**config.mk**
```make
export PLATFORM = ihp-sg13g2
export DESIGN_NAME = pong_renderer
export DESIGN_NICKNAME = d
export VERILOG_FILES = /design/src/rtl/pong_pkg.sv /design/src/rtl/digit_font.sv /design/src/rtl/pong_renderer.sv
export SDC_FILE = /design/constraint.sdc
export NUM_CORES = 1
export LEC_CHECK = 0
export ABC_CLOCK_PERIOD_IN_PS = 1620
export BUFFER_PORTS_ARGS = -buffer_cell sg13g2_buf_2
export CAP_MARGIN = 5
export CORE_MARGIN = 20
export CORE_UTILIZATION = 40
export CTS_BUF_LIST = sg13g2_buf_4
export DETAILED_ROUTE_END_ITERATION = 10
export SLEW_MARGIN = 30
export SYNTH_ARGS = -nofsm -noshare
export SYNTH_HDL_FRONTEND = slang
export SYNTH_SLANG_ARGS = --single-unit
```
**constraint.sdc**
```tcl
create_clock -name CLK_IN -period 1.62 [get_ports CLK_IN]
set_input_delay 0.324 -clock CLK_IN [delete_from_list [all_inputs] [get_ports CLK_IN]]
set_output_delay 0.324 -clock CLK_IN [all_outputs]
set_load 0.005 [all_outputs]
```
**src/rtl/pong_pkg.sv**
```systemverilog
// Shared constants and types for the pong renderer.
// Score-label placement, colon/net geometry, blink FSM encoding and hit bundle.
package pong_pkg;

    localparam logic [7:0] P_DIGIT_X  = 8'd74;
    localparam logic [7:0] C_DIGIT_X  = 8'd82;
    localparam logic [7:0] DIGIT_Y    = 8'd10;
    localparam logic [7:0] DIGIT_W    = 8'd3;
    localparam logic [7:0] DIGIT_H    = 8'd5;

    localparam logic [7:0] COLON_X    = 8'd79;
    localparam logic [7:0] COLON_Y0   = 8'd11;
    localparam logic [7:0] COLON_Y1   = 8'd13;

    localparam logic [7:0] NET_X      = 8'd80;
    localparam logic [7:0] NET_GAP_LO = 8'd10;
    localparam logic [7:0] NET_GAP_HI = 8'd14;

    typedef enum logic [1:0] {
        IDLE    = 2'd0,
        BLINK_P = 2'd1,
        BLINK_C = 2'd2
    } blink_state_t;

    typedef struct packed {
        logic ball;
        logic player;
        logic com;
        logic pdig;
        logic cdig;
    } hit_t;

    typedef enum logic [2:0] {
        OBJ_NONE   = 3'd0,
        OBJ_BALL   = 3'd1,
        OBJ_PLAYER = 3'd2,
        OBJ_COM    = 3'd3,
        OBJ_PDIG   = 3'd4,
        OBJ_CDIG   = 3'd5,
        OBJ_COLON  = 3'd6,
        OBJ_NET    = 3'd7
    } obj_t;

    // lo <= v < lo+len, with the end computed in 9 bits so it never wraps
    function automatic logic in_span(
        input logic [7:0] v,
        input logic [7:0] lo,
        input logic [7:0] len
    );
        return (v >= lo) &&
               ({1'b0, v} < ({1'b0, lo} + {1'b0, len}));
    endfunction

endpackage

```
**src/rtl/digit_font.sv**
```systemverilog
// 3x5 glyph ROM for the score digits 0-9.
// Glyph index is 3*row+col, row 0 on top; digits 10-15 are blank.
module digit_font (
    input  logic [3:0] digit,
    input  logic [3:0] idx,
    output logic       pixel
);

    logic [14:0] mask;

    // Rows packed top-first, leftmost column in the row's MSB
    always_comb begin
        mask = '0;
        case (digit)
            4'd0:    mask = 15'b111_101_101_101_111;
            4'd1:    mask = 15'b010_110_010_010_111;
            4'd2:    mask = 15'b111_001_111_100_111;
            4'd3:    mask = 15'b111_001_111_001_111;
            4'd4:    mask = 15'b101_101_111_001_001;
            4'd5:    mask = 15'b111_100_111_001_111;
            4'd6:    mask = 15'b111_100_111_101_111;
            4'd7:    mask = 15'b111_001_001_001_001;
            4'd8:    mask = 15'b111_101_111_101_111;
            4'd9:    mask = 15'b111_101_111_001_111;
            default: mask = '0;
        endcase
    end

    // Index 0 is the top-left cell, which sits in the mask MSB
    always_comb begin
        pixel = 1'b0;
        if (idx < 4'd15)
            pixel = mask[4'd14 - idx];
    end

endmodule

```
**src/rtl/pong_renderer.sv**
```systemverilog
// Two-stage pixel renderer for a pong playfield with per-frame shadowed
// positions, score glyphs and a blink effect on the side that just scored.
module pong_renderer
    import pong_pkg::*;
#(
    parameter int BLOCK_SHIFT  = 2,
    parameter int BALL_SIZE    = 4,
    parameter int PADDLE_LEN   = 32,
    parameter int COLOR_W      = 8,
    parameter int BLINK_FRAMES = 60,
    parameter int BLINK_HALF   = 8
) (
    input  logic               CLK_IN,
    input  logic               RST_IN,
    input  logic               frame_start,
    input  logic               de_in,
    input  logic [9:0]         xCoord,
    input  logic [9:0]         yCoord,
    input  logic [7:0]         ballX,
    input  logic [6:0]         ballY,
    input  logic [7:0]         playerXPos,
    input  logic [6:0]         playerYPos,
    input  logic [7:0]         comXPos,
    input  logic [6:0]         comYPos,
    input  logic [3:0]         playerScore,
    input  logic [3:0]         comScore,
    input  logic               player_point,
    input  logic               com_point,
    input  logic               invert,
    output logic [COLOR_W-1:0] RGB_out,
    output logic               de_out
);

    localparam int CNT_W =
        ($clog2(BLINK_FRAMES) > 6) ? $clog2(BLINK_FRAMES) : 6;

    logic [7:0] sh_ball_x;
    logic [6:0] sh_ball_y;
    logic [7:0] sh_player_x;
    logic [6:0] sh_player_y;
    logic [7:0] sh_com_x;
    logic [6:0] sh_com_y;
    logic [3:0] sh_pscore;
    logic [3:0] sh_cscore;

    blink_state_t     state;
    blink_state_t     state_nxt;
    logic [CNT_W-1:0] cnt;
    logic [CNT_W-1:0] cnt_nxt;
    logic             blank_p;
    logic             blank_c;

    logic [7:0] cx;
    logic [7:0] cy;
    logic       p_box;
    logic       c_box;
    logic [3:0] p_idx;
    logic [3:0] c_idx;
    logic       p_px;
    logic       c_px;
    hit_t       hit_c;

    logic       s1_valid;
    logic [7:0] s1_cx;
    logic [7:0] s1_cy;
    hit_t       s1_hit;

    logic               colon_hit;
    logic               net_hit;
    obj_t               obj;
    logic [COLOR_W-1:0] fg;
    logic [COLOR_W-1:0] pix;

    // Positions and scores only change at frame boundaries
    always_ff @(posedge CLK_IN) begin
        if (RST_IN) begin
            sh_ball_x   <= '0;
            sh_ball_y   <= '0;
            sh_player_x <= '0;
            sh_player_y <= '0;
            sh_com_x    <= '0;
            sh_com_y    <= '0;
            sh_pscore   <= '0;
            sh_cscore   <= '0;
        end else if (frame_start) begin
            sh_ball_x   <= ballX;
            sh_ball_y   <= ballY;
            sh_player_x <= playerXPos;
            sh_player_y <= playerYPos;
            sh_com_x    <= comXPos;
            sh_com_y    <= comYPos;
            sh_pscore   <= playerScore;
            sh_cscore   <= comScore;
        end
    end

    // Blink state and frame counter registers
    always_ff @(posedge CLK_IN) begin
        if (RST_IN) begin
            state <= IDLE;
            cnt   <= '0;
        end else begin
            state <= state_nxt;
            cnt   <= cnt_nxt;
        end
    end

    // A new point always restarts the blink; player wins a tie
    always_comb begin
        state_nxt = state;
        cnt_nxt   = cnt;
        if (player_point) begin
            state_nxt = BLINK_P;
            cnt_nxt   = '0;
        end else if (com_point) begin
            state_nxt = BLINK_C;
            cnt_nxt   = '0;
        end else if (frame_start && state != IDLE) begin
            if (cnt == CNT_W'(BLINK_FRAMES - 1)) begin
                state_nxt = IDLE;
                cnt_nxt   = '0;
            end else begin
                cnt_nxt = cnt + CNT_W'(1);
            end
        end
    end

    // The blinking digit is hidden during odd half-periods
    always_comb begin
        blank_p = 1'b0;
        blank_c = 1'b0;
        if (((cnt / CNT_W'(BLINK_HALF)) & CNT_W'(1)) != '0) begin
            blank_p = (state == BLINK_P);
            blank_c = (state == BLINK_C);
        end
    end

    // Cell coordinates and glyph indices for the current pixel
    always_comb begin
        cx    = 8'(xCoord >> BLOCK_SHIFT);
        cy    = 8'(yCoord >> BLOCK_SHIFT);
        p_box = in_span(cx, P_DIGIT_X, DIGIT_W) &&
                in_span(cy, DIGIT_Y, DIGIT_H);
        c_box = in_span(cx, C_DIGIT_X, DIGIT_W) &&
                in_span(cy, DIGIT_Y, DIGIT_H);
        p_idx = 4'(4'(cy - DIGIT_Y) * 4'd3 + 4'(cx - P_DIGIT_X));
        c_idx = 4'(4'(cy - DIGIT_Y) * 4'd3 + 4'(cx - C_DIGIT_X));
    end

    digit_font u_pfont (
        .digit (sh_pscore),
        .idx   (p_idx),
        .pixel (p_px)
    );

    digit_font u_cfont (
        .digit (sh_cscore),
        .idx   (c_idx),
        .pixel (c_px)
    );

    // Per-object hit tests against the shadowed geometry
    always_comb begin
        hit_c.ball   = in_span(cx, sh_ball_x, 8'(BALL_SIZE)) &&
                       in_span(cy, {1'b0, sh_ball_y}, 8'(BALL_SIZE));
        hit_c.player = (cx <= sh_player_x) &&
                       in_span(cy, {1'b0, sh_player_y}, 8'(PADDLE_LEN));
        hit_c.com    = (cx >= sh_com_x) &&
                       in_span(cy, {1'b0, sh_com_y}, 8'(PADDLE_LEN));
        hit_c.pdig   = p_box && p_px && !blank_p;
        hit_c.cdig   = c_box && c_px && !blank_c;
    end

    // Stage 1: register coordinates and object hits
    always_ff @(posedge CLK_IN) begin
        if (RST_IN) begin
            s1_valid <= 1'b0;
            s1_cx    <= '0;
            s1_cy    <= '0;
            s1_hit   <= '0;
        end else begin
            s1_valid <= de_in;
            s1_cx    <= cx;
            s1_cy    <= cy;
            s1_hit   <= hit_c;
        end
    end

    // Fixed decorations, then the highest-priority object wins
    always_comb begin
        colon_hit = (s1_cx == COLON_X) &&
                    (s1_cy == COLON_Y0 || s1_cy == COLON_Y1);
        net_hit   = (s1_cx == NET_X) && !s1_cy[2] &&
                    !(s1_cy >= NET_GAP_LO && s1_cy <= NET_GAP_HI);
        obj = OBJ_NONE;
        if (s1_hit.ball)        obj = OBJ_BALL;
        else if (s1_hit.player) obj = OBJ_PLAYER;
        else if (s1_hit.com)    obj = OBJ_COM;
        else if (s1_hit.pdig)   obj = OBJ_PDIG;
        else if (s1_hit.cdig)   obj = OBJ_CDIG;
        else if (colon_hit)     obj = OBJ_COLON;
        else if (net_hit)       obj = OBJ_NET;
        fg  = invert ? '0 : '1;
        pix = (obj != OBJ_NONE) ? fg : ~fg;
    end

    // Stage 2: colour register; invalid pixels are forced dark
    always_ff @(posedge CLK_IN) begin
        if (RST_IN) begin
            RGB_out <= '0;
            de_out  <= 1'b0;
        end else begin
            RGB_out <= s1_valid ? pix : '0;
            de_out  <= s1_valid;
        end
    end

endmodule

```
==> results of run 1 <==
## worst paths after layout
check | depth (start not counted) | from | end
worst max-delay path | 7 | sh_player_y[1] | s1_hit[3]
worst min register to register | 1 | s1_valid | de_out
worst max register to register | 7 | sh_player_y[1] | s1_hit[3]
worst min-delay path | 2 | player_point | state[1]
## layer usage
layer,up-vias,part of all wire (%)
Metal1,2977,-
Metal2,2278,53
Metal3,79,45
Metal4,0,2.3
Metal5,-,0
## flip-flops by register name (all words and copies together), names as in the netlist, 2 cells and up
register	cells
u_cfont.mask	11
u_pfont.mask	11
s1_cx	8
s1_cy	8
sh_ball_x	8
sh_com_x	8
sh_player_x	8
sh_ball_y	7
sh_com_y	7
sh_player_y	7
cnt	6
s1_hit	5
sh_cscore	4
sh_pscore	4
state	2
## cell families (layout without fill, tap and decap cells)
logic type / count (synthesis) / in the layout / share of synthesized area, %
AOI/OAI and AO/OA: 167 / 167 / 14.3
xor gates and xnor gates: 14 / 14 / 1.79
buffers and inverters: 102 / 206 / 6.39
DFF: 107 / 107 / 46.2
muxes: 18 / 18 / 3.76
other: 1 / 107 / 0.0639
and+or+nand+nor: 359 / 359 / 27.5
## worst max-delay path, stage by stage, from the launching register on
cell	delay, ns
dfrbpq_1	0.20
nand2b_1	0.08
a21oi_1	0.12
o21ai_1	0.09
nor4_1	0.28
nand2_1	0.11
a21o_1	0.13
a221oi_1	0.15
## cells in the final DEF, fill, tap and decap left out, types with 16 or more instances in the layout
cell type | netlist | routed
a21oi_1 | 94 | 94
a221oi_1 | 16 | 16
buf_1 | 52 | 58
buf_2 | 11 | 87
buf_4 | 0 | 18
dfrbpq_1 | 107 | 107
inv_1 | 37 | 42
nand2_1 | 77 | 77
nand2b_1 | 88 | 88
nand3_1 | 17 | 17
nor2_1 | 55 | 55
nor2b_1 | 47 | 47
nor3_1 | 22 | 22
o21ai_1 | 45 | 45
tiehi | 1 | 107
## power by group
part           internal, mW  switching, mW
Combinational         0.305          0.336
Sequential             3.67         0.0552
Clock                 0.394          0.569
## stage by stage
step	std cells	total power, mW	hold slack [ns]	utilization (%)	setup WS [ns]
2_1_floorplan	874	4.22	0.255	-	0.121
4_1_cts	978	5.37	0.146	48.0	0.290
5_1_grt	978	5.54	0.124	48.0	0.205
3_3_place_gp	956	4.40	0.262	47.0	0.0455
6_report	978	5.33	0.164	48.0	0.322
3_5_place_dp	956	4.41	0.267	47.0	0.00373
## area by class of cell
cell class / instances / area, sq um
clock inverters: 5 / 27.2
repair buffers: 147 / 1250
multi-input cells: 558 / 5380
clock buffers: 17 / 247
tie cells: 107 / 777
inverters: 37 / 201
flip-flops and latches: 107 / 5240
fillers: 1697 / 14200
==> run metrics, run 1 <==
RSZ-0062 raised after global routing no; # rows 43; Post-CTS Hold Fix Bufs 0; Avg Cell Area, Syn 14.8 sq um; Global Route Usage Sum 6.80%; # resized after CTS 0; ratio of final minimum period to clock period 80.1%; largest cells by area after synthesis dfrbpq_1 46%, a21oi_1 7.5%, nand2b_1 7.0%, nand2_1 4.9%, nor2b_1 3.8%; vias in the first global route 5479; worst skew pair latency 0.30 ns; cell leakage power 927 nW; Worst Path Required 1.78 ns; core area 27300 sq um; TritonCTS buffer count 17; WP data arrival 1.46 ns; Setup Buffers After CTS 0; Post-synth top flop dfrbpq_1; Setup crit start kind register; top post-synthesis cells by count 107 x dfrbpq_1, 94 x a21oi_1, 88 x nand2b_1; Yosys top cell area share 46.2%; DRC Markers 0; wire length on Metal4 490 um; IO Count 89; die area 43500 sq um; Netlist cell types 31; Yosys warnings 1; final hold viol count 0; # Taps 0; DR pass1 iterations 4; Net count, final 1055; critical path class register to register; clock sinks 107; Iter 0 DRT Violations 198; Period minus WS final 1.30 ns; gpl congestion 0.523; sequential share of the synthesized area 46.2%; wire per inst 22.0 um; final slew viol count 0; worst-path fanout max 3; Metal3 wire length 9590 um; dominant cell type by area after synthesis dfrbpq_1; Metal2 Wirelength 11400 um; initial antenna violation count 0; final non-filler cell area 13100 sq um; ANT cells 0; Clk pin slew, worst setup/hold paths 0.05 ns; GR Util Metal2 16.5%; H-Tree Level Count 4; failing checks max-fanout violations; vias 5334; GR Overflow Total 0; Max Fclk 770 MHz; root buffer selected by CTS buf_4; Least-Margin Pin Slew 0.341 ns; Vias/cell 5.45; clock tree buffer depth 2; most common cell in the netlist dfrbpq_1; synth-to-layout area growth 15.6%; worst hold path type input pin to register; global route hottest layer Metal2; Reg2Reg Setup Slack 0.32 ns; Final Skew 0.00684 ns; DIE WIDTH 208 um; Setup TNS 0 ns; normalized max-slew margin 86.4%; pwr dens 406 nW/um^2; HPWL after DPL 17400 um; buffers added on ports 84; endpoints failing setup 0; Initial Util 41.6%; layout cell share with drive strength beyond 1 10.9%; CTS tree built; GR Util Metal4 0.0722%; WL final 21500 um; status finished, violations left; Syn Std Cell Area 11400 sq um; first-pass GRT wire length 34000 um; max-fanout violation count 1; die height 208 um; Worst setup EP type register; largest net degree at the start of global routing 17; post-synthesis register bit count 107; Synth Instances 768; global routing usage on Metal3 11.2%; VDD IR-drop max 6.42 mV; Placed Area 12800 sq um; max cap viols 0; post-route ant nets 0
Power figures use the tool's default switching activity.
==> inputs of run 2 (changes only) <==
--- a/config.mk
+++ b/config.mk
@@ -5,7 +5,7 @@
 export SDC_FILE = /design/constraint.sdc
 export NUM_CORES = 1
 export LEC_CHECK = 0
-export ABC_CLOCK_PERIOD_IN_PS = 1620
+export ABC_CLOCK_PERIOD_IN_PS = 1100
 export BUFFER_PORTS_ARGS = -buffer_cell sg13g2_buf_2
 export CAP_MARGIN = 5
 export CORE_MARGIN = 20
==> constraint.sdc (replaced) <==
create_clock -name CLK_IN -period 1.1 [get_ports CLK_IN]
set_input_delay 0.22 -clock CLK_IN [delete_from_list [all_inputs] [get_ports CLK_IN]]
set_output_delay 0.22 -clock CLK_IN [all_outputs]
set_load 0.005 [all_outputs]
==> run 2 against run 1 <==
The run ends with max-fanout violations, negative setup slack unresolved. Worst setup slack worse by 0.44 ns. Core utilization increased by 5.3 points. Cell area increased by 11%. Die area is the same. Power is 51% higher. Critical path depth is 1 higher. Clock skew increased by 0.00057 ns. Count of clock-buffer cells in the layout stayed put.
==> run metrics, run 2 (same netlist as run 1, synthesis figures left out) <==
CP bufs+invs 1 (was 0); worst skew pair latency 0.31 ns (was 0.30 ns); r2r endpoint s1_hit[4] (was s1_hit[3]); Iter 0 DRT Violations 216 (was 198); critical path class register to register (unchanged); WP data arrival 1.39 ns (was 1.46 ns); global routing usage on Metal3 12.1% (was 11.2%); ratio of final minimum period to clock period 110% (was 80.1%); Worst setup EP type register (unchanged); TritonCTS buffer count 17 (unchanged); DR pass1 iterations 4 (unchanged); die height 208 um (unchanged); Least-Margin Pin Slew 0.250 ns (was 0.341 ns); destination of the worst hold path state[1] (unchanged); Post-CTS Hold Fix Bufs 0 (unchanged); cell leakage power 853 nW (was 927 nW); # rows 43 (unchanged); vias 5875 (was 5334); Net count, final 1195 (was 1055); start point of the critical path sh_ball_x[5] (was sh_player_y[1]); IO Count 89 (unchanged); reg2reg start sh_ball_x[5] (was sh_player_y[1]); DIE WIDTH 208 um (unchanged); global route hottest layer Metal2 (unchanged); post-route ant nets 0 (unchanged); initial antenna violation count 0 (unchanged); largest net degree at the start of global routing 17 (unchanged); normalized max-slew margin 90.0% (was 86.4%); Worst Path Required 1.28 ns (was 1.78 ns); DP Cell Count 1081 (was 956); pwr dens 552 nW/um^2 (was 406 nW/um^2); Cell Chain, Critical Path buf_8 -> o21ai_1 -> a21oi_2 -> nor4_2 -> o21ai_1 -> o21ai_1 -> nor2_2 -> nor4_2 (was nand2b_1 -> a21oi_1 -> o21ai_1 -> nor4_1 -> nand2_1 -> a21o_1 -> a221oi_1); CP max stage delay 0.20 ns (was 0.28 ns); Clk pin slew, worst setup/hold paths 0.05 ns (about the same); first-pass GRT wire length 37100 um (was 34000 um); final non-filler cell area 14600 sq um (was 13100 sq um); Vias/cell 5.25 (was 5.45); Setup TNS -0.146 ns (was 0 ns); root buffer selected by CTS buf_4 (unchanged); die area 43500 sq um (unchanged); final slew viol count 0 (unchanged); ANT cells 0 (unchanged); buffers added on ports 84 (unchanged); most frequent cells in the layout 155 x buf_1, 115 x buf_2, 107 x tiehi (was 107 x dfrbpq_1, 107 x tiehi, 94 x a21oi_1); max cap viols 0 (unchanged); Metal2 Wirelength 12800 um (was 11400 um); CTS tree built (unchanged); Slowest-stage cell, CP dfrbpq_2 (was nor4_1); max-fanout violation count 1 (unchanged); Initial Util 41.6% (unchanged); status finished, violations left (unchanged); Reg2Reg Setup Slack -0.11 ns (was 0.32 ns); wire length on Metal4 681 um (was 490 um); VDD IR-drop max 12.2 mV (was 6.42 mV); layout cell share with drive strength beyond 1 16.2% (was 10.9%); cell mode on critical path o21ai_1; # Taps 0 (unchanged); DRC Markers 0 (unchanged); Final Skew 0.00741 ns (was 0.00684 ns); GR Util Metal2 18.1% (was 16.5%); worst-path fanout max 7 (was 3); CP top delay family compound AO/OA/AOI/OAI gates (unchanged); gpl congestion 0.525 (was 0.523); fin cells 1118 (was 978); Period minus WS final 1.21 ns (was 1.30 ns); core area 27300 sq um (unchanged); Global Route Usage Sum 7.44% (was 6.80%); WL final 23800 um (was 21500 um); most common cell after layout, fill and taps aside buf_1; GR Util Metal4 0.237% (was 0.0722%); endpoints failing setup 2 (was 0); Layout Utilization 53.3% (was 48.0%); clock tree buffer depth 2 (unchanged); Fin Hold WS 0.0505 ns (was 0.164 ns); vias in the first global route 6036 (was 5479); GR Overflow Total 0 (unchanged); Final WS setup -0.114 ns (was 0.322 ns); H-Tree Level Count 4 (unchanged); RSZ-0062 raised after global routing yes (was no); critical hold path startpoint player_point (unchanged); clock sinks 107 (unchanged); dpl ws -0.331 ns (was 0.00373 ns); Metal3 wire length 10300 um (was 9590 um); final hold viol count 0 (unchanged); Placed Area 14000 sq um (was 12800 sq um); Max Fclk 824 MHz (was 770 MHz); wire per inst 21.3 um (was 22.0 um); failing checks max-fanout violations, negative setup slack (was max-fanout violations); worst hold path type input pin to register (unchanged); HPWL after DPL 19500 um (was 17400 um); hold path cells 2 (unchanged); synth-to-layout area growth 28.2% (was 15.6%); Setup crit start kind register (unchanged); Power, Total 8.04 mW (was 5.33 mW); FF-to-FF path depth 8 (was 7)
[run 2: cell types whose count changed in the layout (fill, tap and decap cells not counted), moves of 9 or more]
cell      previous run  this run
dfrbpq_2             0         9
buf_2               87       115
dfrbpq_1           107        98
buf_8                1        12
buf_1               58       155
[run 2: cell type report]
class / count / area [sq um]
flip-flops and latches: 107 / 5260
fillers: 1620 / 12700
clock inverters: 5 / 27.2
clock buffers: 17 / 247
inverters: 37 / 203
tie cells: 107 / 777
repair buffers: 287 / 2520
multi-input cells: 558 / 5520
[run 2: worst reg2reg max path, stage by stage, from the launching register on]
cell and delay, ns:
dfrbpq_2 0.20, buf_8 0.08, o21ai_1 0.12, a21oi_2 0.09, nor4_2 0.14, o21ai_1 0.15
o21ai_1 0.14, nor2_2 0.06, nor4_2 0.10
[run 2: how the worst max path moves through the flow]
stage,slack (ns),cells past startpoint,to
5_1_grt,-0.17,8,s1_hit[4]
6_report,-0.11,8,s1_hit[4]
3_3_place_gp,-0.29,8,s1_hit[1]
3_5_place_dp,-0.33,8,s1_hit[0]
4_1_cts,-0.09,8,s1_hit[4]
2_1_floorplan,-0.26,8,s1_hit[1]
[run 2: timing repair]
| action | 4_1_cts | 5_1_grt |
|---|---|---|
| pin swaps | 10 | 28 |
| setup endpoints to repair | 4 | 6 |
| setup buffers | 5 | 10 |
| gates resized for setup | 11 | 20 |
[run 2: power breakdown]
part           internal [mW]  total (mW)  switching [mW]
combinational          0.577        1.13           0.558
sequential              5.41        5.49          0.0826
clock                  0.579        1.41           0.834
total                   6.57        8.04            1.47
[run 2: per-layer routing]
layer	part of all wire, %	vias to the layer above
Metal5	0.038	-
Metal4	2.9	2
Metal1	-	3259
Metal3	43	106
Metal2	54	2508
==> inputs of run 3 (changes only) <==
--- a/config.mk
+++ b/config.mk
@@ -15,4 +15,5 @@
 export SLEW_MARGIN = 30
 export SYNTH_ARGS = -nofsm -noshare
 export SYNTH_HDL_FRONTEND = slang
+export SYNTH_HIERARCHICAL = 1
 export SYNTH_SLANG_ARGS = --single-unit
==> run 3 against run 2 <==
Worst hold slack better by 0.0079 ns. Combinational power grew 19%. Power shrank 12%. Register-to-register slack got worse by 0.11 ns. Worst setup slack worse by 0.41 ns. Clock skew rose by 0.0021 ns. Count of clock-buffer cells in the layout did not move. Routed wire length down 1.9%. Critical path type is now input pin to register. Critical path depth up 8. Largest power group unchanged. The flow still finishes with violations (max-fanout violations, negative setup slack). Fmax down 25%. Core utilization down 0.55 points. Final cell count up 1.2%.
==> run metrics, run 3 <==
status finished, violations left (unchanged); failing checks max-fanout violations, negative setup slack (unchanged); XOR/XNOR Fraction of Synth Area 2.69% (was 1.79%); Yosys top cell area share 38.6% (was 46.2%); Synth Instances 778 (was 768); pwr dens 517 nW/um^2 (was 552 nW/um^2); Final WS setup -0.520 ns (was -0.114 ns); ANT cells 0 (unchanged); reg2reg start sh_pscore[0] (was sh_ball_x[5]); max cap viols 0 (unchanged); most common cell after layout, fill and taps aside buf_1 (unchanged); first-pass GRT wire length 36300 um (was 37100 um); root buffer selected by CTS buf_4 (unchanged); HPWL after DPL 18800 um (was 19500 um); endpoints failing setup 4 (was 2); # rows 42 (was 43); Least-Margin Pin Slew 0.200 ns (was 0.250 ns); largest net degree at the start of global routing 17 (unchanged); wire per inst 20.6 um (was 21.3 um); sequential share of the synthesized area 38.6% (was 46.2%); Worst Path Required 1.28 ns (about the same); largest family of logic cells by synthesized area simple AND/OR/NAND/NOR gates (unchanged); simple-gate share of the synthesized area 29.4% (was 27.5%); GR Util Metal2 18.4% (was 18.1%); RSZ-0062 raised after global routing yes (unchanged); Period minus WS final 1.62 ns (was 1.21 ns); most frequent cells in the layout 173 x buf_1, 119 x buf_2, 98 x a21oi_1 (was 155 x buf_1, 115 x buf_2, 107 x tiehi); worst skew pair latency 0.30 ns (was 0.31 ns); Net count, final 1202 (was 1195); VDD IR-drop max 8.57 mV (was 12.2 mV); DR pass1 iterations 4 (unchanged); TritonCTS buffer count 17 (unchanged); # Taps 0 (unchanged); H-Tree Level Count 4 (unchanged); Initial Util 41.5% (was 41.6%); clock sinks 85 (was 107); global routing usage on Metal3 12.1% (about the same); cell leakage power 813 nW (was 853 nW); GR Util Metal4 0% (was 0.237%); gpl congestion 0.531 (was 0.525); synth-to-layout area growth 27.2% (was 28.2%); normalized max-slew margin 92.0% (was 90.0%); Netlist cell types 41 (was 31); Compound-Gate Fraction of Synth Area 18.4% (was 14.3%); final slew viol count 0 (unchanged); DRC Markers 0 (unchanged); DIE WIDTH 204 um (was 208 um); layout cell share with drive strength beyond 1 18.0% (was 16.2%); worst hold path type input pin to register (unchanged); mux cell area share after synthesis 0.505% (was 3.76%); vias 5939 (was 5875); start point of the critical path xCoord[4] (was sh_ball_x[5]); Vias/cell 5.25 (about the same); Syn Std Cell Area 10800 sq um (was 11400 sq um); CTS tree built (unchanged); Iter 0 DRT Violations 257 (was 216); max-fanout violation count 1 (unchanged); Layout Utilization 52.8% (was 53.3%); post-route ant nets 0 (unchanged); WP data arrival 1.80 ns (was 1.39 ns); IO Count 89 (unchanged); core area 26000 sq um (was 27300 sq um); Final Skew 0.00956 ns (was 0.00741 ns); post-synthesis register bit count 85 (was 107); Yosys warnings 5 (was 1); Clk pin slew, worst setup/hold paths 0.05 ns (about the same); critical path class input pin to register (was register to register); vias in the first global route 6033 (was 6036); die height 204 um (was 208 um); top post-synthesis cells by count 104 x a21oi_1, 87 x nand2b_1, 85 x dfrbpq_1 (was 107 x dfrbpq_1, 94 x a21oi_1, 88 x nand2b_1); clock tree buffer depth 2 (unchanged); largest cells by area after synthesis dfrbpq_1 39%, a21oi_1 8.8%, nand2b_1 7.3%, nand2_1 5.5%, o21ai_1 4.5% (was dfrbpq_1 46%, a21oi_1 7.5%, nand2b_1 7.0%, nand2_1 4.9%, nor2b_1 3.8%); GR Overflow Total 0 (unchanged); Power, Total 7.09 mW (was 8.04 mW); die area 41700 sq um (was 43500 sq um); initial antenna violation count 0 (unchanged); WL final 23300 um (was 23800 um); Worst setup EP type register (unchanged); Avg Cell Area, Syn 13.9 sq um (was 14.8 sq um); buffers added on ports 84 (unchanged); dominant cell type by area after synthesis dfrbpq_1 (unchanged); critical hold path startpoint player_point (unchanged); ratio of final minimum period to clock period 147% (was 110%); final hold viol count 0 (unchanged); Max Fclk 617 MHz (was 824 MHz); global route hottest layer Metal2 (unchanged); worst-path fanout max 4 (was 7); Setup crit start kind input pin (was register); Global Route Usage Sum 7.46% (was 7.44%); Post-synth top flop dfrbpq_1 (unchanged); most common cell in the netlist a21oi_1 (was dfrbpq_1)
==> run 3: metrics by stage <==
stage	instances	setup WS [ns]	setup TNS, ns	hold slack [ns]	area [sq um]
finish	1131	-0.520	-1.08	0.0584	13700
global route	1131	-0.625	-1.53	0.0264	13700
CTS	1120	-0.477	-1.06	0.0389	13500
detailed placement	1078	-0.879	-3.34	0.263	13000
global placement	1078	-0.811	-3.07	0.260	13000
floorplan	862	-0.685	-1.32	0.255	11400
==> run 3: cell type report <==
class	count	area, sq um
timing repair buffer	310	2750
tie	85	617
sequential	85	4180
multi-input combinational	585	5630
clock inverter	11	59.9
inverter	38	230
clock buffer	17	247
fill	1626	12300
==> run 3: worst paths after layout <==
check                   end  slack (ns)  cells after the start
setup / recovery  s1_hit[1]       -0.52                     16
hold / removal     state[1]        0.06                      2
setup reg to reg  s1_hit[1]       -0.22                      7
hold reg to reg      de_out        0.28                      1
==> run 3: what timing repair did <==
item,in CTS,in global routing
setup buffers,14,11
gates resized for setup,21,28
hold buffers,0,0
endpoints found under the setup margin,6,9
pin swaps,22,25
==> run 3: routing by layer <==
metal / share of wire [%] / wire [um] / vias to the layer above
Metal5: 0 / 0 / -
Metal2: 54 / 12700 / 2553
Metal3: 44 / 10200 / 84
Metal4: 1.8 / 417 / 0
Metal1: - / - / 3302
==> run 3: power by group <==
group	internal (mW)	total, mW	switching [mW]
Sequential	4.33	4.39	0.0659
Clock	0.594	1.34	0.750
Combinational	0.683	1.35	0.667
Total	5.60	7.09	1.48
==> run 3: kinds of logic (layout without fill, tap and decap cells) <==
kind of cell | Yosys count | in the layout
AND/OR/NAND/NOR | 361 | 361
AO/OA/AOI/OAI | 201 | 201
buffers and inverters | 107 | 376
flip-flops | 85 | 85
XOR/XNOR | 20 | 20
multiplexers | 3 | 3
other | 1 | 85
==> run 3: worst max-delay path: stages <==
cell and delay (ns):
buf_16 0.06, inv_8 0.02, nand2_2 0.04, nor2b_2 0.09, or2_1 0.12, a221oi_1 0.19
xnor2_1 0.17, buf_1 0.11, xnor2_1 0.08, inv_1 0.07, nor2_1 0.04, o21ai_1 0.04
nand3_1 0.09, a221oi_1 0.17, nor2b_1 0.13, and4_1 0.15
